This design was run with modified .lib files in place of the original ASAP7 PDK's. Gate delays, capacitances and power were changed (see the excerpt below), so these are not the results of the original ASAP7. The PDK's .lef, .gds and wire RC files are unchanged.

[config.mk]
export PLATFORM = asap7
export DESIGN_NAME = branch_predictor_bht
export DESIGN_NICKNAME = d
export VERILOG_FILES = /design/src/rtl/branch_predictor_bht.sv
export SDC_FILE = /design/constraint.sdc
export NUM_CORES = 1
export LEC_CHECK = 0
export BUFFER_PORTS_ARGS = -buffer_cell BUFx2_ASAP7_75t_R
export CELL_PAD_IN_SITES_DETAIL_PLACEMENT = 0
export CELL_PAD_IN_SITES_GLOBAL_PLACEMENT = 1
export CORE_ASPECT_RATIO = 0.8
export CORE_MARGIN = 1
export CORE_UTILIZATION = 52
export CORNER = WC
export CTS_BUF_LIST = BUFx4_ASAP7_75t_R BUFx8_ASAP7_75t_R
export CTS_CLUSTER_SIZE = 14
export DETAILED_ROUTE_END_ITERATION = 8
export MAX_ROUTING_LAYER = M5
export PLACE_DENSITY = 0.91
export SLEW_MARGIN = 10
export SYNTH_ARGS = -nofsm -noshare
export SYNTH_HDL_FRONTEND = slang
export SYNTH_SLANG_ARGS = --single-unit
export WC_NLDM_LIB_FILES = /design/modified/asap7sc7p5t_AO_RVT_SS_nldm_211120.lib /design/modified/asap7sc7p5t_INVBUF_RVT_SS_nldm_220122.lib /design/modified/asap7sc7p5t_OA_RVT_SS_nldm_211120.lib /design/modified/asap7sc7p5t_SIMPLE_RVT_SS_nldm_211120.lib /design/modified/asap7sc7p5t_SEQ_RVT_SS_nldm_220123.lib
[constraint.sdc]
# times in ps, capacitances in fF
create_clock -name clk_i -period 614 [get_ports clk_i]
set_clock_uncertainty 10 [all_clocks]
set_input_delay 61.4 -clock clk_i [delete_from_list [all_inputs] [get_ports clk_i]]
set_output_delay 61.4 -clock clk_i [all_outputs]
set_load 0.5 [all_outputs]
[src/rtl/branch_predictor_bht.sv]
// ---------------------------------------------------------------------------
// branch_predictor_bht
//   Bimodal / gshare branch predictor: ENTRIES saturating counters of
//   CTR_BITS each, plus the branch target adder used in ID.
//
//   Lookup (ID, combinational):
//     lookup_valid_i, lookup_pc_i, lookup_offset_i -> predict_o, target_o,
//     lookup_idx_o (the CPU carries lookup_idx_o down to MA).
//   Update (MA, registered):
//     update_valid_i, update_idx_i, update_taken_i, update_mispred_i.
//   Status:
//     ready_o          low while the table is being swept after reset.
//     stat_branches_o  resolved conditional branches (saturating).
//     stat_mispred_o   mispredicted branches (saturating).
//   clk_i / reset_i: rising-edge clock, synchronous active-high reset.
//
//   The table has no reset of its own: after reset an INIT sweep writes the
//   weakly-not-taken value into every entry, one per cycle, and ready_o
//   rises once the last entry is written.
// ---------------------------------------------------------------------------
module branch_predictor_bht #(
  parameter int ENTRIES  = 64,
  parameter int CTR_BITS = 2,
  parameter int GSHARE   = 0,
  parameter int GHR_BITS = 6,
  localparam int IDX_W   = $clog2(ENTRIES)
) (
  input  logic             clk_i,
  input  logic             reset_i,
  output logic             ready_o,
  // lookup (ID)
  input  logic             lookup_valid_i,
  input  logic [31:0]      lookup_pc_i,
  input  logic [31:0]      lookup_offset_i,
  output logic             predict_o,
  output logic [31:0]      target_o,
  output logic [IDX_W-1:0] lookup_idx_o,
  // training (MA)
  input  logic             update_valid_i,
  input  logic [IDX_W-1:0] update_idx_i,
  input  logic             update_taken_i,
  input  logic             update_mispred_i,
  // performance counters
  output logic [31:0]      stat_branches_o,
  output logic [31:0]      stat_mispred_o
);

  localparam logic [CTR_BITS-1:0] CTR_MAX  = '1;
  localparam logic [CTR_BITS-1:0] CTR_WNT  = CTR_BITS'((1 << (CTR_BITS - 1)) - 1);
  localparam logic [IDX_W-1:0]    PTR_LAST = IDX_W'(ENTRIES - 1);

  typedef enum logic {ST_INIT, ST_RUN} state_e;

  state_e              state_q;
  logic                ready_q;
  logic [IDX_W-1:0]    ptr_q;
  logic [31:0]         br_q, br_d;
  logic [31:0]         mp_q, mp_d;
  logic [CTR_BITS-1:0] ctr_q [ENTRIES];
  logic [CTR_BITS-1:0] ctr_cur, ctr_d;
  logic [IDX_W-1:0]    pc_idx;
  logic                upd_en;

  // Training only counts once the sweep is done; updates during INIT are dropped.
  assign upd_en = (state_q == ST_RUN) & update_valid_i;

  // -------------------------------------------------------------------------
  // Init sweep / run FSM. ready_q is registered alongside the state.
  // -------------------------------------------------------------------------
  always_ff @(posedge clk_i) begin
    if (reset_i) begin
      state_q <= ST_INIT;
      ptr_q   <= '0;
      ready_q <= 1'b0;
    end else begin
      case (state_q)
        ST_INIT: begin
          ptr_q <= ptr_q + 1'b1;
          if (ptr_q == PTR_LAST) begin
            state_q <= ST_RUN;
            ready_q <= 1'b1;
          end
        end
        ST_RUN: begin
          state_q <= ST_RUN;
          ready_q <= 1'b1;
        end
        default: begin
          state_q <= ST_INIT;
          ptr_q   <= '0;
          ready_q <= 1'b0;
        end
      endcase
    end
  end

  assign ready_o = ready_q;

  // -------------------------------------------------------------------------
  // Counter table. Sweep writes and training writes are mutually exclusive
  // by state. A reset cycle writes nothing, so an update in flight is lost.
  // -------------------------------------------------------------------------
  assign ctr_cur = ctr_q[update_idx_i];

  always_comb begin
    ctr_d = ctr_cur;
    if (update_taken_i) begin
      if (ctr_cur != CTR_MAX) ctr_d = ctr_cur + 1'b1;
    end else begin
      if (ctr_cur != '0)      ctr_d = ctr_cur - 1'b1;
    end
  end

  always_ff @(posedge clk_i) begin
    if (!reset_i) begin
      if (state_q == ST_INIT)  ctr_q[ptr_q]        <= CTR_WNT;
      else if (update_valid_i) ctr_q[update_idx_i] <= ctr_d;
    end
  end

  // -------------------------------------------------------------------------
  // Index generation. Instruction-aligned PC bits, optionally hashed with
  // the resolved-branch history (history never updates speculatively).
  // -------------------------------------------------------------------------
  assign pc_idx = lookup_pc_i[IDX_W+1:2];

  generate
    if (GSHARE != 0) begin : g_gshare
      logic [GHR_BITS-1:0] ghr_q, ghr_d;

      always_comb begin
        ghr_d = ghr_q;
        // Shift left, new outcome in LSB; the cast drops the oldest bit.
        if (upd_en) ghr_d = GHR_BITS'({ghr_q, update_taken_i});
      end

      always_ff @(posedge clk_i) begin
        if (reset_i) ghr_q <= '0;
        else         ghr_q <= ghr_d;
      end

      // Size cast zero-extends a short history or keeps the newest IDX_W bits.
      assign lookup_idx_o = pc_idx ^ IDX_W'(ghr_q);
    end else begin : g_bimodal
      assign lookup_idx_o = pc_idx;
    end
  endgenerate

  // Reads see the pre-update counter even when MA trains the same entry.
  assign predict_o = lookup_valid_i & ready_q & ctr_q[lookup_idx_o][CTR_BITS-1];
  assign target_o  = lookup_pc_i + lookup_offset_i;

  // -------------------------------------------------------------------------
  // Saturating performance counters.
  // -------------------------------------------------------------------------
  always_comb begin
    br_d = br_q;
    mp_d = mp_q;
    if (upd_en) begin
      if (br_q != '1)                      br_d = br_q + 32'd1;
      if (update_mispred_i && mp_q != '1)  mp_d = mp_q + 32'd1;
    end
  end

  always_ff @(posedge clk_i) begin
    if (reset_i) begin
      br_q <= '0;
      mp_q <= '0;
    end else begin
      br_q <= br_d;
      mp_q <= mp_d;
    end
  end

  assign stat_branches_o = br_q;
  assign stat_mispred_o  = mp_q;

endmodule
[asap7_excerpts/config.mk]
# Some lines of asap7/config.mk
# A value set with ?= is a default, which the design's own settings replace.
export DONT_USE_CELLS          = *x1p*_ASAP7* *xp*_ASAP7*
export DONT_USE_CELLS          += SDF* ICG*
export PLACE_DENSITY ?= 0.60
export MIN_ROUTING_LAYER       ?= M2
export MIN_CLK_ROUTING_LAYER   ?= M4
export MAX_ROUTING_LAYER       ?= M7
[asap7_excerpts/tech.lef]
# Some lines of asap7/lef/asap7_tech_1x_201209.lef
LAYER M2
  TYPE ROUTING ;
  DIRECTION HORIZONTAL ;
  WIDTH 0.018 ;
  PITCH 0.045 0.036 ;
END M2
LAYER M3
  TYPE ROUTING ;
  DIRECTION VERTICAL ;
  PITCH 0.036 ;
  WIDTH 0.018 ;
END M3
LAYER M4
  TYPE ROUTING ;
  DIRECTION HORIZONTAL ;
  PITCH 0.048 ;
  WIDTH 0.024 ;
END M4
LAYER M5
  TYPE ROUTING ;
  DIRECTION VERTICAL ;
  PITCH 0.048 ;
  WIDTH 0.024 ;
END M5
LAYER M6
  TYPE ROUTING ;
  DIRECTION HORIZONTAL ;
  PITCH 0.064 ;
  WIDTH 0.032 ;
END M6
LAYER M7
  TYPE ROUTING ;
  DIRECTION VERTICAL ;
  PITCH 0.064 ;
  WIDTH 0.032 ;
  TYPE ROUTING ;
  DIRECTION VERTICAL ;
END M7
# Some lines of asap7/lef/asap7sc7p5t_28_R_1x_220121a.lef
SITE asap7sc7p5t
  CLASS CORE ;
  SIZE 0.054 BY 0.270 ;
END asap7sc7p5t
[asap7_excerpts/setRC.tcl]
# Some lines of asap7/setRC.tcl
# kohm/um and fF/um, for estimates until the routed wires are extracted.
set_layer_rc -layer M2 -resistance 4.62311E-02 -capacitance 1.84542E-01
set_layer_rc -layer M3 -resistance 3.63251E-02 -capacitance 1.53955E-01
set_layer_rc -layer M4 -resistance 2.03083E-02 -capacitance 1.89434E-01
set_layer_rc -layer M5 -resistance 1.93005E-02 -capacitance 1.71593E-01
set_layer_rc -layer M6 -resistance 1.18619E-02 -capacitance 1.76146E-01
set_layer_rc -layer M7 -resistance 1.25311E-02 -capacitance 1.47030E-01
set_wire_rc -signal -resistance 3.23151E-02 -capacitance 1.73323E-01
set_wire_rc -clock -resistance 5.13971E-02 -capacitance 1.44549E-01
[asap7_excerpts/modified/cells.lib]
/* Modified .lib (not the original ASAP7 values) */
/* Excerpt of the modified library that the flow read. It holds, for a selection of cell families,
   the type with the most instances after synthesis of the first run. Some cells of the worst setup
   path after synthesis of the first run are included. Some of that path's arcs have their delay
   table, with only the index points near the path's slews and loads. Where several tables fit an
   arc's edges, the slowest sets its delay; tables that set no delay on this path are left out.
   Further tables are examples, with their first few index points only. All files have the units and
   conditions of the first. Other cells, attributes and tables are omitted. */
/* /design/modified/asap7sc7p5t_AO_RVT_SS_nldm_211120.lib (modified) */
library (asap7sc7p5t_AO_RVT_SS_nldm_211120) {
  delay_model : table_lookup;
  capacitive_load_unit (1,ff);
  leakage_power_unit : "1pW";
  time_unit : "1ps";
  voltage_unit : "1V";
  input_threshold_pct_fall : 50;
  input_threshold_pct_rise : 50;
  nom_voltage : 0.63;
  output_threshold_pct_fall : 50;
  output_threshold_pct_rise : 50;
  slew_lower_threshold_pct_fall : 10;
  slew_lower_threshold_pct_rise : 10;
  slew_upper_threshold_pct_fall : 90;
  slew_upper_threshold_pct_rise : 90;
  lu_table_template (delay_template_7x7_x1) {
    variable_1 : input_net_transition;
    variable_2 : total_output_net_capacitance;
  }
  cell (AO221x1_ASAP7_75t_R) {
    area : 0.1458;
    pin (Y) {
      direction : output;
      function : "(A1 * A2) + (B1 * B2) + (C)";
      timing () {
        related_pin : "B1";
        timing_sense : positive_unate;
        timing_type : combinational;
        when : "(A1 * !A2 * B2 * !C)";
        cell_rise (delay_template_7x7_x1) {
          index_1 ("5, 10, 20, 40");
          index_2 ("0.72, 1.44, 2.88");
          values ( \
            "26.4623, 31.113, 39.1895", \
            "27.6039, 32.2495, 40.3376", \
            "30.0377, 34.6708, 42.7558", \
            "35.3109, 39.9332, 47.9987" \
          );
        }
      }
    }
    pin (A1) {
      direction : input;
      capacitance : 0.384696;
    }
    pin (A2) {
      direction : input;
      capacitance : 0.356108;
    }
    pin (B1) {
      direction : input;
      capacitance : 0.425617;
    }
    pin (B2) {
      direction : input;
      capacitance : 0.396934;
    }
    pin (C) {
      direction : input;
      capacitance : 0.394148;
    }
  }
  cell (AOI21x1_ASAP7_75t_R) {
    area : 0.11664;
    leakage_power () {
      value : 813.947;
    }
    pin (Y) {
      direction : output;
      function : "(!A1 * !B) + (!A2 * !B)";
    }
    pin (A1) {
      direction : input;
      capacitance : 0.905916;
    }
    pin (A2) {
      direction : input;
      capacitance : 0.77911;
    }
    pin (B) {
      direction : input;
      capacitance : 0.938388;
    }
  }
}
/* /design/modified/asap7sc7p5t_INVBUF_RVT_SS_nldm_220122.lib (modified) */
library (asap7sc7p5t_INVBUF_RVT_SS_nldm_211120) {
  lu_table_template (delay_template_7x7_x1) {
    variable_1 : input_net_transition;
    variable_2 : total_output_net_capacitance;
  }
  cell (BUFx12f_ASAP7_75t_R) {
    area : 0.26244;
    pin (Y) {
      direction : output;
      function : "A";
      timing () {
        related_pin : "A";
        timing_sense : positive_unate;
        timing_type : combinational;
        cell_fall (delay_template_7x7_x1) {
          index_1 ("10, 20");
          index_2 ("5.76, 11.52, 23.04");
          values ( \
            "19.8889, 22.5958, 27.1723", \
            "22.6663, 25.3813, 29.9081" \
          );
        }
      }
    }
    pin (A) {
      direction : input;
      capacitance : 2.02348;
    }
  }
  cell (BUFx2_ASAP7_75t_R) {
    area : 0.0729;
    leakage_power () {
      value : 1244.69;
    }
    pin (Y) {
      direction : output;
      function : "A";
    }
    pin (A) {
      direction : input;
      capacitance : 0.471045;
    }
  }
  cell (INVx1_ASAP7_75t_R) {
    area : 0.04374;
    leakage_power () {
      value : 289.935;
    }
    pin (Y) {
      direction : output;
      function : "!A";
      timing () {
        related_pin : "A";
        timing_sense : negative_unate;
        timing_type : combinational;
        cell_rise (delay_template_7x7_x1) {
          index_1 ("5, 10");
          index_2 ("0.72, 1.44, 2.88");
          values ( \
            "7.2533, 10.675, 17.4315", \
            "8.54502, 11.9903, 18.7545" \
          );
        }
      }
    }
    pin (A) {
      direction : input;
      capacitance : 0.509314;
    }
  }
}
/* /design/modified/asap7sc7p5t_OA_RVT_SS_nldm_211120.lib (modified) */
library (asap7sc7p5t_OA_RVT_SS_nldm_211120) {
  lu_table_template (delay_template_7x7_x1) {
    variable_1 : input_net_transition;
    variable_2 : total_output_net_capacitance;
  }
  power_lut_template (power_template_7x7_x1) {
    variable_1 : input_transition_time;
    variable_2 : total_output_net_capacitance;
  }
  cell (OA211x2_ASAP7_75t_R) {
    area : 0.11664;
    leakage_power () {
      value : 1144.81;
    }
    pin (Y) {
      direction : output;
      function : "(A1 * B * C) + (A2 * B * C)";
      timing () {
        related_pin : "A2";
        timing_sense : positive_unate;
        timing_type : combinational;
        cell_fall (delay_template_7x7_x1) {
          index_1 ("5, 10, 20, 40");
          index_2 ("1.44, 2.88, 5.76");
          values ( \
            "32.6062, 36.7074, 43.2212", \
            "33.5044, 37.6019, 44.0837", \
            "35.1434, 39.2312, 45.7424", \
            "39.0273, 43.1148, 49.6162" \
          );
        }
      }
      internal_power () {
        related_pin : "C";
        when : "(!A1 * A2 * B)";
        rise_power (power_template_7x7_x1) {
          index_1 ("5, 10, 20");
          index_2 ("1.44, 2.88, 5.76");
          values ( \
            "0.206212, 0.211616, 0.219299", \
            "0.205242, 0.210662, 0.218417", \
            "0.203535, 0.209385, 0.217031" \
          );
        }
      }
    }
    pin (A1) {
      direction : input;
      capacitance : 0.447993;
    }
    pin (A2) {
      direction : input;
      capacitance : 0.476589;
    }
    pin (B) {
      direction : input;
      capacitance : 0.361293;
    }
    pin (C) {
      direction : input;
      capacitance : 0.371404;
    }
  }
}
/* /design/modified/asap7sc7p5t_SIMPLE_RVT_SS_nldm_211120.lib (modified) */
library (asap7sc7p5t_SIMPLE_RVT_SS_nldm_211120) {
  lu_table_template (delay_template_7x7_x1) {
    variable_1 : input_net_transition;
    variable_2 : total_output_net_capacitance;
  }
  power_lut_template (power_template_7x7_x1) {
    variable_1 : input_transition_time;
    variable_2 : total_output_net_capacitance;
  }
  cell (AND3x1_ASAP7_75t_R) {
    area : 0.08748;
    leakage_power () {
      value : 995.148;
    }
    pin (Y) {
      direction : output;
      function : "(A * B * C)";
      timing () {
        related_pin : "A";
        timing_sense : positive_unate;
        timing_type : combinational;
        cell_rise (delay_template_7x7_x1) {
          index_1 ("5, 10");
          index_2 ("0.72, 1.44");
          values ( \
            "20.0651, 23.7152", \
            "20.8225, 24.4511" \
          );
        }
      }
    }
    pin (A) {
      direction : input;
      capacitance : 0.526721;
    }
    pin (B) {
      direction : input;
      capacitance : 0.490688;
    }
    pin (C) {
      direction : input;
      capacitance : 0.489929;
    }
  }
  cell (MAJx2_ASAP7_75t_R) {
    area : 0.13122;
    leakage_power () {
      value : 1049.35;
    }
    pin (Y) {
      direction : output;
      function : "(A * B) + (A * C) + (B * C)";
      timing () {
        related_pin : "A";
        timing_sense : positive_unate;
        timing_type : combinational;
        cell_rise (delay_template_7x7_x1) {
          index_1 ("5, 10, 20");
          index_2 ("1.44, 2.88");
          values ( \
            "23.1483, 27.4476", \
            "24.2618, 28.5492", \
            "26.5957, 30.8737" \
          );
        }
      }
    }
    pin (A) {
      direction : input;
      capacitance : 0.500292;
    }
    pin (B) {
      direction : input;
      capacitance : 0.941607;
    }
    pin (C) {
      direction : input;
      capacitance : 0.794359;
    }
  }
  cell (NAND2x1_ASAP7_75t_R) {
    area : 0.08748;
    leakage_power () {
      value : 591.542;
    }
    pin (Y) {
      direction : output;
      function : "(!A) + (!B)";
      timing () {
        related_pin : "A";
        timing_sense : negative_unate;
        timing_type : combinational;
        cell_rise (delay_template_7x7_x1) {
          index_1 ("5, 10");
          index_2 ("0.72, 1.44, 2.88");
          values ( \
            "9.05772, 11.9298, 17.5529", \
            "10.0526, 12.9494, 18.5959" \
          );
        }
      }
      internal_power () {
        related_pin : "B";
        rise_power (power_template_7x7_x1) {
          index_1 ("5, 10, 20");
          index_2 ("0.72, 1.44");
          values ( \
            "0.207478, 0.213967", \
            "0.198957, 0.207082", \
            "0.19234, 0.196723" \
          );
        }
      }
    }
    pin (A) {
      direction : input;
      capacitance : 0.897152;
    }
    pin (B) {
      direction : input;
      capacitance : 0.896711;
    }
  }
  cell (NOR2x1_ASAP7_75t_R) {
    area : 0.08748;
    leakage_power () {
      value : 743.892;
    }
    pin (Y) {
      direction : output;
      function : "(!A * !B)";
      timing () {
        related_pin : "A";
        timing_sense : negative_unate;
        timing_type : combinational;
        cell_rise (delay_template_7x7_x1) {
          index_1 ("5, 10, 20, 40");
          index_2 ("0.72, 1.44");
          values ( \
            "11.9924, 15.9915", \
            "13.396, 17.4248", \
            "15.8259, 19.8847", \
            "19.1743, 24.0013" \
          );
        }
      }
    }
    pin (A) {
      direction : input;
      capacitance : 0.789772;
    }
    pin (B) {
      direction : input;
      capacitance : 0.802749;
    }
  }
  cell (OR3x1_ASAP7_75t_R) {
    area : 0.08748;
    leakage_power () {
      value : 697.009;
    }
    pin (Y) {
      direction : output;
      function : "(A) + (B) + (C)";
      timing () {
        related_pin : "C";
        timing_sense : positive_unate;
        timing_type : combinational;
        cell_fall (delay_template_7x7_x1) {
          index_1 ("5, 10");
          index_2 ("0.72, 1.44");
          values ( \
            "24.5862, 27.7349", \
            "25.2414, 28.3932" \
          );
        }
      }
    }
    pin (A) {
      direction : input;
      capacitance : 0.444835;
    }
    pin (B) {
      direction : input;
      capacitance : 0.413831;
    }
    pin (C) {
      direction : input;
      capacitance : 0.414253;
    }
  }
  cell (XOR2x2_ASAP7_75t_R) {
    area : 0.16038;
    leakage_power () {
      value : 1612.85;
    }
    pin (Y) {
      direction : output;
      function : "(A * !B) + (!A * B)";
      timing () {
        related_pin : "A";
        timing_sense : positive_unate;
        timing_type : combinational;
        when : "!B";
        cell_rise (delay_template_7x7_x1) {
          index_1 ("5, 10");
          index_2 ("1.44, 2.88, 5.76");
          values ( \
            "17.8181, 21.1115, 26.786", \
            "18.6038, 21.8902, 27.5607" \
          );
        }
      }
    }
    pin (A) {
      direction : input;
      capacitance : 0.593078;
    }
    pin (B) {
      direction : input;
      capacitance : 0.630809;
    }
  }
}
/* /design/modified/asap7sc7p5t_SEQ_RVT_SS_nldm_220123.lib (modified) */
library (asap7sc7p5t_SEQ_RVT_SS_nldm_220123) {
  lu_table_template (delay_template_7x7) {
    variable_1 : input_net_transition;
    variable_2 : total_output_net_capacitance;
  }
  power_lut_template (passive_power_template_7x1) {
    variable_1 : input_transition_time;
  }
  cell (DFFHQNx1_ASAP7_75t_R) {
    area : 0.2916;
    leakage_power () {
      value : 1763.01;
    }
    pin (QN) {
      direction : output;
      function : "IQN";
      timing () {
        related_pin : "CLK";
        timing_sense : non_unate;
        timing_type : rising_edge;
        cell_rise (delay_template_7x7) {
          index_1 ("5, 10, 20");
          index_2 ("0.72, 1.44, 2.88");
          values ( \
            "42.714, 47.4515, 55.209", \
            "43.8343, 48.5686, 56.3298", \
            "46.116, 50.8473, 58.6056" \
          );
        }
      }
    }
    pin (CLK) {
      direction : input;
      capacitance : 0.303714;
      internal_power () {
        when : "(!D * !QN)";
        fall_power (passive_power_template_7x1) {
          index_1 ("5, 10, 20");
          values ( \
            "0.708544, 0.705242, 0.69881" \
          );
        }
      }
    }
    pin (D) {
      direction : input;
      capacitance : 0.356814;
    }
    ff (IQN,IQNN) {
      clocked_on : "CLK";
      next_state : "!D";
    }
  }
}
(results with the modified .lib)
# Cells and area after synthesis of the first run, for the excerpt's cell types
[synth_cells_by_type] lib_cell="NAND2x1" count=206 area_um2=18.021
[synth_cells_by_type] lib_cell="DFFHQNx1" count=200 area_um2=58.320
[synth_cells_by_type] lib_cell="INVx1" count=182 area_um2=7.961
[synth_cells_by_type] lib_cell="AND3x1" count=142 area_um2=12.422
[synth_cells_by_type] lib_cell="OA211x2" count=111 area_um2=12.947
[synth_cells_by_type] lib_cell="BUFx2" count=106 area_um2=7.727
[synth_cells_by_type] lib_cell="NOR2x1" count=79 area_um2=6.911
[synth_cells_by_type] lib_cell="AOI21x1" count=74 area_um2=8.631
[synth_cells_by_type] lib_cell="AO221x1" count=69 area_um2=10.060
[synth_cells_by_type] lib_cell="OR3x1" count=63 area_um2=5.511
[synth_cells_by_type] lib_cell="XOR2x2" count=52 area_um2=8.340
[synth_cells_by_type] lib_cell="MAJx2" count=26 area_um2=3.412
[synth_cells_by_type] lib_cell="BUFx12f" count=7 area_um2=1.837
[synth_cells_by_type] lib_cell="other types (27)" count=418 area_um2=51.045
[synth_cells_by_type] lib_cell="all cells" count=1735 area_um2=213.145

# Worst setup path after synthesis of the first run, arc by arc
# Ideal clock, no wire load.
[synth_path_start] path_kind="input port to flip-flop" input_arrival_ps=61.4
[synth_path_arcs] lib_cell="BUFx6f" arc="A->Y" edge_in_out="fall->fall" input_slew_ps=0.0 fanout=10 load_cap_fF=6.67 cell_delay_ps=20.2 t_out_ps=81.6
[synth_path_arcs] lib_cell="BUFx6f" arc="A->Y" edge_in_out="fall->fall" input_slew_ps=14.4 fanout=10 load_cap_fF=6.86 cell_delay_ps=24.4 t_out_ps=106.0
[synth_path_arcs] lib_cell="OA211x2" arc="A2->Y" edge_in_out="fall->fall" input_slew_ps=14.7 fanout=1 load_cap_fF=0.54 cell_delay_ps=31.7 t_out_ps=137.7
[synth_path_arcs] lib_cell="OA21x2" arc="A2->Y" edge_in_out="fall->fall" input_slew_ps=13.3 fanout=1 load_cap_fF=0.41 cell_delay_ps=23.2 t_out_ps=160.9
[synth_path_arcs] lib_cell="OR3x1" arc="C->Y" edge_in_out="fall->fall" input_slew_ps=8.6 fanout=1 load_cap_fF=0.39 cell_delay_ps=23.6 t_out_ps=184.5
[synth_path_arcs] lib_cell="AO33x2" arc="B3->Y" edge_in_out="fall->fall" input_slew_ps=8.9 fanout=3 load_cap_fF=1.67 cell_delay_ps=50.3 t_out_ps=234.9
[synth_path_arcs] lib_cell="OA211x2" arc="A2->Y" edge_in_out="fall->fall" input_slew_ps=20.5 fanout=1 load_cap_fF=2.02 cell_delay_ps=36.9 t_out_ps=271.8
[synth_path_arcs] lib_cell="BUFx12f" arc="A->Y" edge_in_out="fall->fall" input_slew_ps=18.4 fanout=10 load_cap_fF=15.29 cell_delay_ps=26.4 t_out_ps=298.2
[synth_path_arcs] lib_cell="BUFx12f" arc="A->Y" edge_in_out="fall->fall" input_slew_ps=16.6 fanout=10 load_cap_fF=7.91 cell_delay_ps=22.7 t_out_ps=321.0
[synth_path_arcs] lib_cell="NOR2x1" arc="A->Y" edge_in_out="fall->rise" input_slew_ps=11.5 fanout=1 load_cap_fF=0.43 cell_delay_ps=12.1 t_out_ps=333.1
[synth_path_arcs] lib_cell="AO221x1" arc="B1->Y" edge_in_out="rise->rise" input_slew_ps=14.1 fanout=1 load_cap_fF=0.55 cell_delay_ps=27.5 t_out_ps=360.5
[synth_path_arcs] lib_cell="BUFx3" arc="A->Y" edge_in_out="rise->rise" input_slew_ps=15.2 fanout=1 load_cap_fF=0.36 cell_delay_ps=17.6 t_out_ps=378.1
[synth_capture] arrival_ps=378.1 required_time_ps=587.5 setup_slack_ps=209.4

(results with the modified .lib)
==> results of run 1 <==
path summary, 6_finish.rpt:
check / from / end / slack, ps
min: reset_i / stat_mispred_o[27] / 12
max: lookup_pc_i[2] / predict_o / 130
max reg2reg: state_q / ctr_q[30][0] / 193
min reg2reg: state_q / state_q / 47
cell families (layout without fill, tap and decap cells):
logic type | Yosys count | count (layout) | share of synthesized area, %
AOI/OAI and AO/OA | 441 | 441 | 28.0
xor gates and xnor gates | 74 | 74 | 5.57
adders and majority gates | 27 | 27 | 1.70
buffers and inverters | 378 | 414 | 11.7
DFF | 200 | 200 | 27.4
and+or+nand+nor | 615 | 615 | 25.6
state kept, by name, indices dropped and copies added (netlist names):
name / cells
ctr_q: 128
state_q: 1
ready_o: 1
stat_mispred_o: 32
ptr_q: 6
stat_branches_o: 32
synth_stat cells:
| cell | instances | share of area (%) |
|---|---|---|
| AO33x2_ASAP7_75t_R | 1 | 0.068 |
| NOR2x1_ASAP7_75t_R | 79 | 3.2 |
| AO221x1_ASAP7_75t_R | 69 | 4.7 |
| AO22x1_ASAP7_75t_R | 1 | 0.062 |
| OR4x1_ASAP7_75t_R | 13 | 0.62 |
| AND2x2_ASAP7_75t_R | 68 | 2.8 |
| OA21x2_ASAP7_75t_R | 36 | 1.7 |
| OR5x1_ASAP7_75t_R | 9 | 0.49 |
| OA33x2_ASAP7_75t_R | 5 | 0.34 |
| XOR2x2_ASAP7_75t_R | 52 | 3.9 |
| OA22x2_ASAP7_75t_R | 1 | 0.068 |
| BUFx6f_ASAP7_75t_R | 3 | 0.21 |
| AO31x2_ASAP7_75t_R | 5 | 0.55 |
| INVx1_ASAP7_75t_R | 182 | 3.7 |
| MAJx2_ASAP7_75t_R | 26 | 1.6 |
| AO32x1_ASAP7_75t_R | 1 | 0.055 |
| OA31x2_ASAP7_75t_R | 65 | 6.7 |
| BUFx4f_ASAP7_75t_R | 2 | 0.11 |
| NAND2x1_ASAP7_75t_R | 206 | 8.5 |
| INVx2_ASAP7_75t_R | 1 | 0.027 |
| OR2x2_ASAP7_75t_R | 27 | 1.1 |
| NOR3x1_ASAP7_75t_R | 1 | 0.075 |
| AOI211x1_ASAP7_75t_R | 3 | 0.25 |
| NAND3x1_ASAP7_75t_R | 3 | 0.23 |
| AOI21x1_ASAP7_75t_R | 74 | 4.0 |
| BUFx2_ASAP7_75t_R | 106 | 3.6 |
| OAI21x1_ASAP7_75t_R | 26 | 1.4 |
| XNOR2x2_ASAP7_75t_R | 22 | 1.7 |
| BUFx12f_ASAP7_75t_R | 7 | 0.86 |
| DFFHQNx1_ASAP7_75t_R | 200 | 27 |
| AO21x1_ASAP7_75t_R | 39 | 1.6 |
| AND3x1_ASAP7_75t_R | 142 | 5.8 |
| OR3x1_ASAP7_75t_R | 63 | 2.6 |
| AOI22x1_ASAP7_75t_R | 1 | 0.068 |
| BUFx3_ASAP7_75t_R | 77 | 3.2 |
| AOI221x1_ASAP7_75t_R | 1 | 0.096 |
| AO211x2_ASAP7_75t_R | 2 | 0.22 |
| FAx1_ASAP7_75t_R | 1 | 0.096 |
| AND4x1_ASAP7_75t_R | 4 | 0.19 |
| OA211x2_ASAP7_75t_R | 111 | 6.1 |
per-stage QoR:
step	instance area, um2	instances	setup slack (ps)
2_1_floorplan	213	1735	209
3_3_place_gp	216	1871	99.7
3_5_place_dp	216	1871	94.9
4_1_cts	220	1903	133
5_1_grt	220	1903	115
6_report	220	1903	130
cell type report:
cell class / count / share of cell area (%)
clock buffer: 17 / 1.35
clock inverter: 15 / 0.505
inverter: 183 / 3.66
multi-input combinational: 1157 / 59.1
sequential: 200 / 26.6
tap: 132 / 1.75
timing repair buffer: 199 / 7.04
metal layers:
layer  vias up  routed length, um  GRT usage, %  part of all wire (%)
M7           -                  0             -                     0
M6           0                  0             -                     0
M5           0                102          2.15                   2.2
M4         132                492          2.63                    11
M3        1043               2200          21.7                    48
M2        8518               1830          26.8                    40
M1        5968                  -             -                     -
critical path, stage by stage:
cell and delay (ps):
BUFx2_ASAP7_75t_R 53, INVx1_ASAP7_75t_R 74, OA211x2_ASAP7_75t_R 58, AO21x1_ASAP7_75t_R 27, OA211x2_ASAP7_75t_R 33, OR3x1_ASAP7_75t_R 25, AND3x1_ASAP7_75t_R 14, OA211x2_ASAP7_75t_R 33
BUFx2_ASAP7_75t_R 23
cells in the final DEF, fill, tap and decap left out, types with 52 or more instances in the layout:
| cell | count |
|---|---|
| AOI21x1_ASAP7_75t_R | 74 |
| OR3x1_ASAP7_75t_R | 63 |
| NAND2x1_ASAP7_75t_R | 206 |
| OA211x2_ASAP7_75t_R | 111 |
| BUFx2_ASAP7_75t_R | 178 |
| NOR2x1_ASAP7_75t_R | 79 |
| OA31x2_ASAP7_75t_R | 65 |
| INVx1_ASAP7_75t_R | 182 |
| AND3x1_ASAP7_75t_R | 142 |
| XOR2x2_ASAP7_75t_R | 52 |
| AO221x1_ASAP7_75t_R | 69 |
| AND2x2_ASAP7_75t_R | 68 |
| DFFHQNx1_ASAP7_75t_R | 200 |
power breakdown:
group,internal (W),leakage (nW),switching [W]
logic,0.000120,1110,0.0000820
registers,0.000514,314,0.00000954
clock network,0.0000768,43.7,0.0000882
==> flow_metrics.py, run 1 <==
metrics = {
    "status": {
        "outcome": "completed",
    },
    "layout": {
        "seq_area_um2": 58.3,
        "final_layout_size_suffix_gt1_share_pct": 36.9,
        "diodes": 0,
        "areaGrowthSynthToFinish_pct": 3.03,
        "multiInputGateArea_um2": 130,
        "finish.net_count": 1835,
        "number_of_fillers_in_the_final_layout": 2092,
        "layout.core_utilization_pct": 54.6,
    },
    "critical_path": {
        "timing.reg2reg.worst_path_depth": 8,
        "critical_path_fanouts_max": 23,
        "critPathRequiredTime_ps": 543,
        "worst_setup_path_start_kind": "input port",
        "worst-endpoint-arrival_ps": 413,
        "cp-end-kind": "primary output",
        "critPathKind": "input port to primary output",
    },
    "job": {
        "cap_violations": 0,
    },
    "synthesis": {
        "cell_count_after_synthesis": 1735,
        "ys_ff_latch": 200,
        "syn_nets": 1812,
        "yosys_warnings": 1,
        "synth_cell_type_count": 40,
        "synth_sequential_area_ratio_pct": 27.4,
        "netlist_area_um2": 213,
        "post_synthesis_mean_instance_area_um2": 0.123,
    },
    "global_routing": {
        "global_route.overflow_total": 0,
        "grt_use_total_pct": 14.3,
        "grt_pass1_wl_um": 7120,
        "number_of_global_route_vias_before_repair": 13900,
        "grt_start_max_net_pins": 69,
    },
    "sta": {
        "rsz0062_at_grt": "false",
        "finalSetupTns_ps": 0,
        "hold_violations": 0,
        "tightestPinTransition_ps": 183,
        "maxClockFrequency_ghz": 2.07,
        "post-route-period-util_pct": 78.8,
        "drv_slew": 0,
        "hold_ws_ps": 12.1,
        "slew_headroom_pct": 42.7,
        "post-route-min-period_ps": 484,
        "report.final.setup_viol": 0,
    },
    "floorplanning": {
        "number_of_ports_placed_on_the_die_boundary": 180,
        "std_cell_rows": 66,
        "die_area_um2": 495,
        "y_dimension_of_the_die_um": 20.1,
        "die-width_um": 24.6,
        "initial_core_util_pct": 53.0,
        "design.core.area_um2": 402,
    },
    "cts": {
        "max-clock-path-buffers": 2,
        "clk_root_buffer_cell": "BUFx8_ASAP7_75t_R",
        "cts_resized": 0,
        "cts.sink_count": 200,
        "ctsHoldBuffers": 0,
        "reg_clk_slew_reported_paths_ps": 20,
        "tritoncts": "built",
        "cts_buffer_count": 17,
        "clkLatencyLatePin_ps": 71,
        "cts-htree-levels": 4,
        "cts_setup_buffers": 0,
    },
    "pwr": {
        "powerDensity_mw_per_mm2": 4060,
        "total_chip_power_w": 0.000892,
        "vdd.ir_drop.worst_mv": 1.47,
        "power_leakage_nw": 1470,
    },
    "route": {
        "routed_wl_um": 4620,
        "routed_via_density": 8.23,
        "routed-via-count": 15700,
        "drt_pre_antenna_iters": 4,
        "routedWlPerCell_um": 2.43,
        "ant_nets": 0,
        "drtIter0Drc": 472,
        "remaining_drc_errors": 0,
    },
    "placement": {
        "port-buffer-count": 179,
        "detailedPlacementHpwl_um": 3310,
        "finalWeightedCongestion": 0.665,
    },
    "worst_hold_path": {
        "hold_class": "input port to register",
        "worst_hold_depth": 2,
    },
}
Power figures use the tool's default switching activity.
==> run 2: changes to the inputs <==
--- a/config.mk
+++ b/config.mk
@@ -10,13 +10,13 @@
 export CELL_PAD_IN_SITES_GLOBAL_PLACEMENT = 1
 export CORE_ASPECT_RATIO = 0.8
 export CORE_MARGIN = 1
-export CORE_UTILIZATION = 52
+export CORE_UTILIZATION = 48
 export CORNER = WC
 export CTS_BUF_LIST = BUFx4_ASAP7_75t_R BUFx8_ASAP7_75t_R
 export CTS_CLUSTER_SIZE = 14
 export DETAILED_ROUTE_END_ITERATION = 8
 export MAX_ROUTING_LAYER = M5
-export PLACE_DENSITY = 0.91
+export PLACE_DENSITY = 0.85
 export SLEW_MARGIN = 10
 export SYNTH_ARGS = -nofsm -noshare
 export SYNTH_HDL_FRONTEND = slang
==> constraint.sdc (replaced) <==
# times in ps, capacitances in fF
create_clock -name clk_i -period 470 [get_ports clk_i]
set_clock_uncertainty 10 [all_clocks]
set_input_delay 47 -clock clk_i [delete_from_list [all_inputs] [get_ports clk_i]]
set_output_delay 47 -clock clk_i [all_outputs]
set_load 0.5 [all_outputs]
(results with the modified .lib)
==> run 2 against run 1 <==
Compared with the run above:
- global-route usage is 0.47 points lower
- sequential share of layout area down 0.24 points
- die area rose by 7.6%
- worst hold slack better by 2.9 ps
- critical path type unchanged
==> flow_metrics.py, run 2 (same netlist as run 1, synthesis figures left out) <==
metrics = {
    "status": {
        "outcome": "completed",
    },
    "cts": {
        "clkLatencyLatePin_ps": 72,
        "cts.sink_count": 200,
        "clk_root_buffer_cell": "BUFx8_ASAP7_75t_R",
        "cts_setup_buffers": 0,
        "reg_clk_slew_reported_paths_ps": 18,
        "cts_buffer_count": 17,
        "cts-htree-levels": 4,
        "max-clock-path-buffers": 2,
        "tritoncts": "built",
    },
    "sta": {
        "post_layout_worst_setup_margin_ps": 49.6,
        "finalSetupTns_ps": 0,
        "rsz0062_at_grt": "false",
        "post-route-period-util_pct": 89.4,
        "report.final.setup_viol": 0,
        "drv_slew": 0,
        "hold_ws_ps": 15.0,
        "maxClockFrequency_ghz": 2.38,
        "post-route-min-period_ps": 420,
        "hold_violations": 0,
        "slew_headroom_pct": 33.7,
        "tightestPinTransition_ps": 212,
    },
    "floorplanning": {
        "initial_core_util_pct": 48.7,
        "number_of_ports_placed_on_the_die_boundary": 180,
        "design.core.area_um2": 438,
        "y_dimension_of_the_die_um": 20.8,
        "die_area_um2": 533,
        "std_cell_rows": 69,
        "die-width_um": 25.6,
    },
    "layout": {
        "final_cell_mix": "NAND2x1_ASAP7_75t_R (206), DFFHQNx1_ASAP7_75t_R (200), INVx1_ASAP7_75t_R (182)",
        "final_layout_size_suffix_gt1_share_pct": 37.5,
        "layout_commonest_cell": "NAND2x1_ASAP7_75t_R",
        "largest_register_ff_count": 128,
        "multiInputGateArea_um2": 130,
        "number_of_fillers_in_the_final_layout": 2251,
        "largest_register": "ctr_q",
        "areaGrowthSynthToFinish_pct": 3.99,
        "seq_area_um2": 58.3,
        "diodes": 0,
        "final_cell_count_no_fill": 1925,
        "finish.net_count": 1851,
        "layout.core_utilization_pct": 50.6,
    },
    "placement": {
        "dpl.cell_count": 1892,
        "finalWeightedCongestion": 0.683,
        "port-buffer-count": 179,
        "place_worst_setup_slack_ps": 8.26,
        "detailedPlacementHpwl_um": 3450,
    },
    "critical_path": {
        "cp-end-kind": "primary output",
        "worst_setup_path_start_kind": "input port",
        "worstPathBufferInverterCount": 3,
        "cpMaxStageDelayCell": "AO221x1_ASAP7_75t_R",
        "worst-endpoint-arrival_ps": 363,
        "worst_path_dominant_cell_family": "compound AO/OA/AOI/OAI gates",
        "critPathKind": "input port to primary output",
        "crit_path_cell_trace": "BUFx2 > AND2x2 > FAx1 > INVx1 > AO221x1 > AO21x1 > AO31x2 > AO221x1 > AO21x1 > AOI21x1 > XNOR2x2 > BUFx2",
        "critPathRequiredTime_ps": 413,
        "slowest_delay_ps": 39,
        "critical_path_fanouts_max": 4,
    },
    "route": {
        "routed_via_density": 8.19,
        "routed-via-count": 15800,
        "drtIter0Drc": 471,
        "ant_nets": 0,
        "routedWlPerCell_um": 2.47,
        "remaining_drc_errors": 0,
        "drt_pre_antenna_iters": 4,
        "routed_wl_um": 4760,
    },
    "global_routing": {
        "grt_use_total_pct": 13.8,
        "global_route.overflow_total": 0,
        "number_of_global_route_vias_before_repair": 14000,
        "grt_pass1_wl_um": 7270,
        "grt_start_max_net_pins": 69,
    },
    "pwr": {
        "powerDensity_mw_per_mm2": 5280,
        "vdd.ir_drop.worst_mv": 1.97,
        "power_leakage_nw": 1500,
    },
    "worst_hold_path": {
        "hold_class": "input port to register",
    },
    "job": {
        "cap_violations": 0,
    },
}
## run 2: changes by cell type in the layout (fill, tap and decap cells not counted), sizes merged
cell,previous run,this run
INV,198,197
BUF,216,233
## run 2: metrics by stage
step / power (W) / cell area, um2
floorplan: 0.000935 / 213
global placement: 0.000968 / 217
detailed placement: 0.000970 / 217
CTS: 0.00117 / 222
global route: 0.00120 / 222
finish: 0.00117 / 222
## run 2: layout make-up
type,count,share of cell area [%]
well taps,138,1.82
flip-flops and latches,200,26.3
inverters,183,3.62
multi-input cells,1157,58.6
clock inverters,14,0.487
repair buffers,215,7.79
clock buffers,18,1.39
## run 2: path summary, 6_finish.rpt
path,start,slack (ps),depth (start not counted),endpoint
min,reset_i,15,3,stat_mispred_o[27]
max,lookup_pc_i[0],50,12,target_o[22]
min reg2reg,state_q,45,1,state_q
max reg2reg,state_q,84,7,ctr_q[8][0]
## run 2: layer usage
layer | global-route usage, % | routed length [um]
M3 | 20.1 | 2180
M4 | 2.60 | 492
M5 | 2.25 | 118
M7 | - | 0
M2 | 26.8 | 1960
M6 | - | 0
## run 2: report_power, final
| part | internal, W | switching [W] |
|---|---|---|
| logic | 0.000159 | 0.000108 |
| clock network | 0.000103 | 0.000116 |
| registers | 0.000672 | 0.0000123 |
## run 2: repair_timing
| action | 4_1_cts | 5_1_grt |
|---|---|---|
| endpoints found under the hold margin | 4 | 0 |
| resized for setup | 0 | 0 |
| hold buffers | 1 | 0 |
| setup endpoints to repair | 0 | 0 |
## run 2: worst register-to-register path, stage by stage (launching register included)
cell,delay [ps]
DFFHQNx1_ASAP7_75t_R,56
OR3x1_ASAP7_75t_R,66
NOR2x1_ASAP7_75t_R,33
AO21x1_ASAP7_75t_R,35
AND3x1_ASAP7_75t_R,87
NAND2x1_ASAP7_75t_R,40
NOR2x1_ASAP7_75t_R,16
AO221x1_ASAP7_75t_R,30
==> run 3: changes to the inputs <==
--- a/config.mk
+++ b/config.mk
@@ -12,7 +12,7 @@
 export CORE_MARGIN = 1
 export CORE_UTILIZATION = 48
 export CORNER = WC
-export CTS_BUF_LIST = BUFx4_ASAP7_75t_R BUFx8_ASAP7_75t_R
+export CTS_BUF_LIST = BUFx8_ASAP7_75t_R
 export CTS_CLUSTER_SIZE = 14
 export DETAILED_ROUTE_END_ITERATION = 8
 export MAX_ROUTING_LAYER = M5
@@ -21,4 +21,5 @@
 export SYNTH_ARGS = -nofsm -noshare
 export SYNTH_HDL_FRONTEND = slang
 export SYNTH_SLANG_ARGS = --single-unit
+export TNS_END_PERCENT = 30
 export WC_NLDM_LIB_FILES = /design/modified/asap7sc7p5t_AO_RVT_SS_nldm_211120.lib /design/modified/asap7sc7p5t_INVBUF_RVT_SS_nldm_220122.lib /design/modified/asap7sc7p5t_OA_RVT_SS_nldm_211120.lib /design/modified/asap7sc7p5t_SIMPLE_RVT_SS_nldm_211120.lib /design/modified/asap7sc7p5t_SEQ_RVT_SS_nldm_220123.lib
(results with the modified .lib)
==> run 3 against run 2 <==
Compared with the run above:
- sequential cell count is the same
- sequential share of layout area is essentially flat
- utilization hardly changed
- critical path type unchanged
- largest cell class unchanged
==> flow_metrics.py, run 3 (same netlist as run 1, synthesis figures left out) <==
metrics = {
    "job": {
        "cap_violations": 0,
    },
    "cts": {
        "cts-htree-levels": 4,
        "reg_clk_slew_reported_paths_ps": 18,
        "tritoncts": "built",
        "cts_resized": 0,
        "cts.sink_count": 200,
        "cts_setup_buffers": 0,
        "cts_buffer_count": 17,
        "max-clock-path-buffers": 2,
        "clk_root_buffer_cell": "BUFx8_ASAP7_75t_R",
        "clkLatencyLatePin_ps": 72,
    },
    "floorplanning": {
        "die-width_um": 25.6,
        "design.core.area_um2": 438,
        "initial_core_util_pct": 48.7,
        "number_of_ports_placed_on_the_die_boundary": 180,
        "y_dimension_of_the_die_um": 20.8,
        "std_cell_rows": 69,
        "die_area_um2": 533,
    },
    "critical_path": {
        "crit_path_cell_trace": "BUFx2 > AND2x2 > FAx1 > INVx1 > AO221x1 > AO21x1 > AO31x2 > AO221x1 > AO21x1 > AOI21x1 > XNOR2x2 > BUFx2",
        "critical_path.startpoint": "lookup_pc_i[0]",
        "worstPathBufferInverterCount": 3,
        "slowest_delay_ps": 39,
        "critPathKind": "input port to primary output",
        "worst-endpoint-arrival_ps": 363,
        "cpMaxStageDelayCell": "AO221x1_ASAP7_75t_R",
        "rr_startpoint": "state_q",
        "critical_path_fanouts_max": 4,
        "critPathRequiredTime_ps": 413,
        "cp-end-kind": "primary output",
        "worst_setup_path_start_kind": "input port",
        "worst_path_dominant_cell_family": "compound AO/OA/AOI/OAI gates",
    },
    "global_routing": {
        "grt_start_max_net_pins": 69,
        "number_of_global_route_vias_before_repair": 14000,
        "grt_use_total_pct": 13.8,
        "global_route.overflow_total": 0,
        "grt_pass1_wl_um": 7270,
    },
    "worst_hold_path": {
        "hold_class": "input port to register",
        "worstHoldStart": "reset_i",
    },
    "sta": {
        "finalSetupTns_ps": 0,
        "tightestPinTransition_ps": 212,
        "slew_headroom_pct": 33.7,
        "post-route-min-period_ps": 420,
        "post-route-period-util_pct": 89.4,
        "hold_violations": 0,
        "maxClockFrequency_ghz": 2.38,
        "drv_slew": 0,
        "report.final.setup_viol": 0,
        "rsz0062_at_grt": "false",
    },
    "route": {
        "drtIter0Drc": 471,
        "ant_nets": 0,
        "remaining_drc_errors": 0,
        "routed_via_density": 8.19,
        "routed_wl_um": 4760,
        "routedWlPerCell_um": 2.47,
        "drt_pre_antenna_iters": 4,
        "routed-via-count": 15800,
    },
    "layout": {
        "areaGrowthSynthToFinish_pct": 3.96,
        "final_cell_mix": "NAND2x1_ASAP7_75t_R (206), DFFHQNx1_ASAP7_75t_R (200), INVx1_ASAP7_75t_R (183)",
        "largest_register_ff_count": 128,
        "layout_commonest_cell": "NAND2x1_ASAP7_75t_R",
        "largest_register": "ctr_q",
        "diodes": 0,
        "finish.net_count": 1851,
        "layout.core_utilization_pct": 50.6,
        "number_of_fillers_in_the_final_layout": 2251,
        "final_layout_size_suffix_gt1_share_pct": 37.4,
    },
    "pwr": {
        "powerDensity_mw_per_mm2": 5270,
        "power_leakage_nw": 1500,
        "vdd.ir_drop.worst_mv": 1.97,
        "total_chip_power_w": 0.00117,
    },
    "placement": {
        "detailedPlacementHpwl_um": 3450,
        "port-buffer-count": 179,
        "finalWeightedCongestion": 0.683,
    },
    "status": {
        "outcome": "completed",
    },
}
run 3: area by class of cell:
class,instances,area (um2),share of cell area [%]
multi-input cells,1157,130,58.6
repair buffers,215,17.3,7.79
clock buffers,17,2.97,1.34
flip-flops and latches,200,58.3,26.3
clock inverters,15,1.12,0.507
well taps,138,4.02,1.82
inverters,183,8.03,3.63
run 3: where the power goes:
part	internal (W)	leakage, nW	switching, W	total (W)
Clock	0.000101	43.8	0.000116	0.000217
Combinational	0.000159	1150	0.000108	0.000268
Sequential	0.000672	314	0.0000123	0.000684
Total	0.000931	1500	0.000236	0.00117
run 3: final timing paths:
| check | slack [ps] | cells after the start | to |
|---|---|---|---|
| worst max register to register | 84 | 7 | ctr_q[8][0] |
| worst min-delay path | 15 | 3 | stat_mispred_o[27] |
| worst max-delay path | 50 | 12 | target_o[22] |
| worst min register to register | 45 | 1 | state_q |
run 3: repair_timing:
action,CTS,global route
setup endpoints to repair,0,0
endpoints found under the hold margin,4,0
hold buffers,1,0
run 3: metrics by stage:
step                worst slack (ps)  instance area [um2]  hold slack [ps]  std cells
floorplan                       79.8                  213             41.6       1735
global placement                12.3                  217             45.4       1892
detailed placement              8.26                  217             45.1       1892
CTS                             49.4                  222             10.2       1925
global route                    35.3                  222             11.2       1925
finish                          49.6                  222             15.0       1925
run 3: per-layer routing:
layer | up-vias | wire (um) | GRT usage [%]
M1 | 6000 | - | -
M2 | 8614 | 1970 | 26.8
M3 | 1014 | 2180 | 20.1
M4 | 130 | 492 | 2.60
M5 | 0 | 118 | 2.25
M6 | 0 | 0 | -
M7 | - | 0 | -
run 3: worst register-to-register path, stage by stage, from the launching register on:
cell and delay [ps]:
DFFHQNx1_ASAP7_75t_R 56, OR3x1_ASAP7_75t_R 66, NOR2x1_ASAP7_75t_R 33, AO21x1_ASAP7_75t_R 35
AND3x1_ASAP7_75t_R 87, NAND2x1_ASAP7_75t_R 40, NOR2x1_ASAP7_75t_R 16, AO221x1_ASAP7_75t_R 30
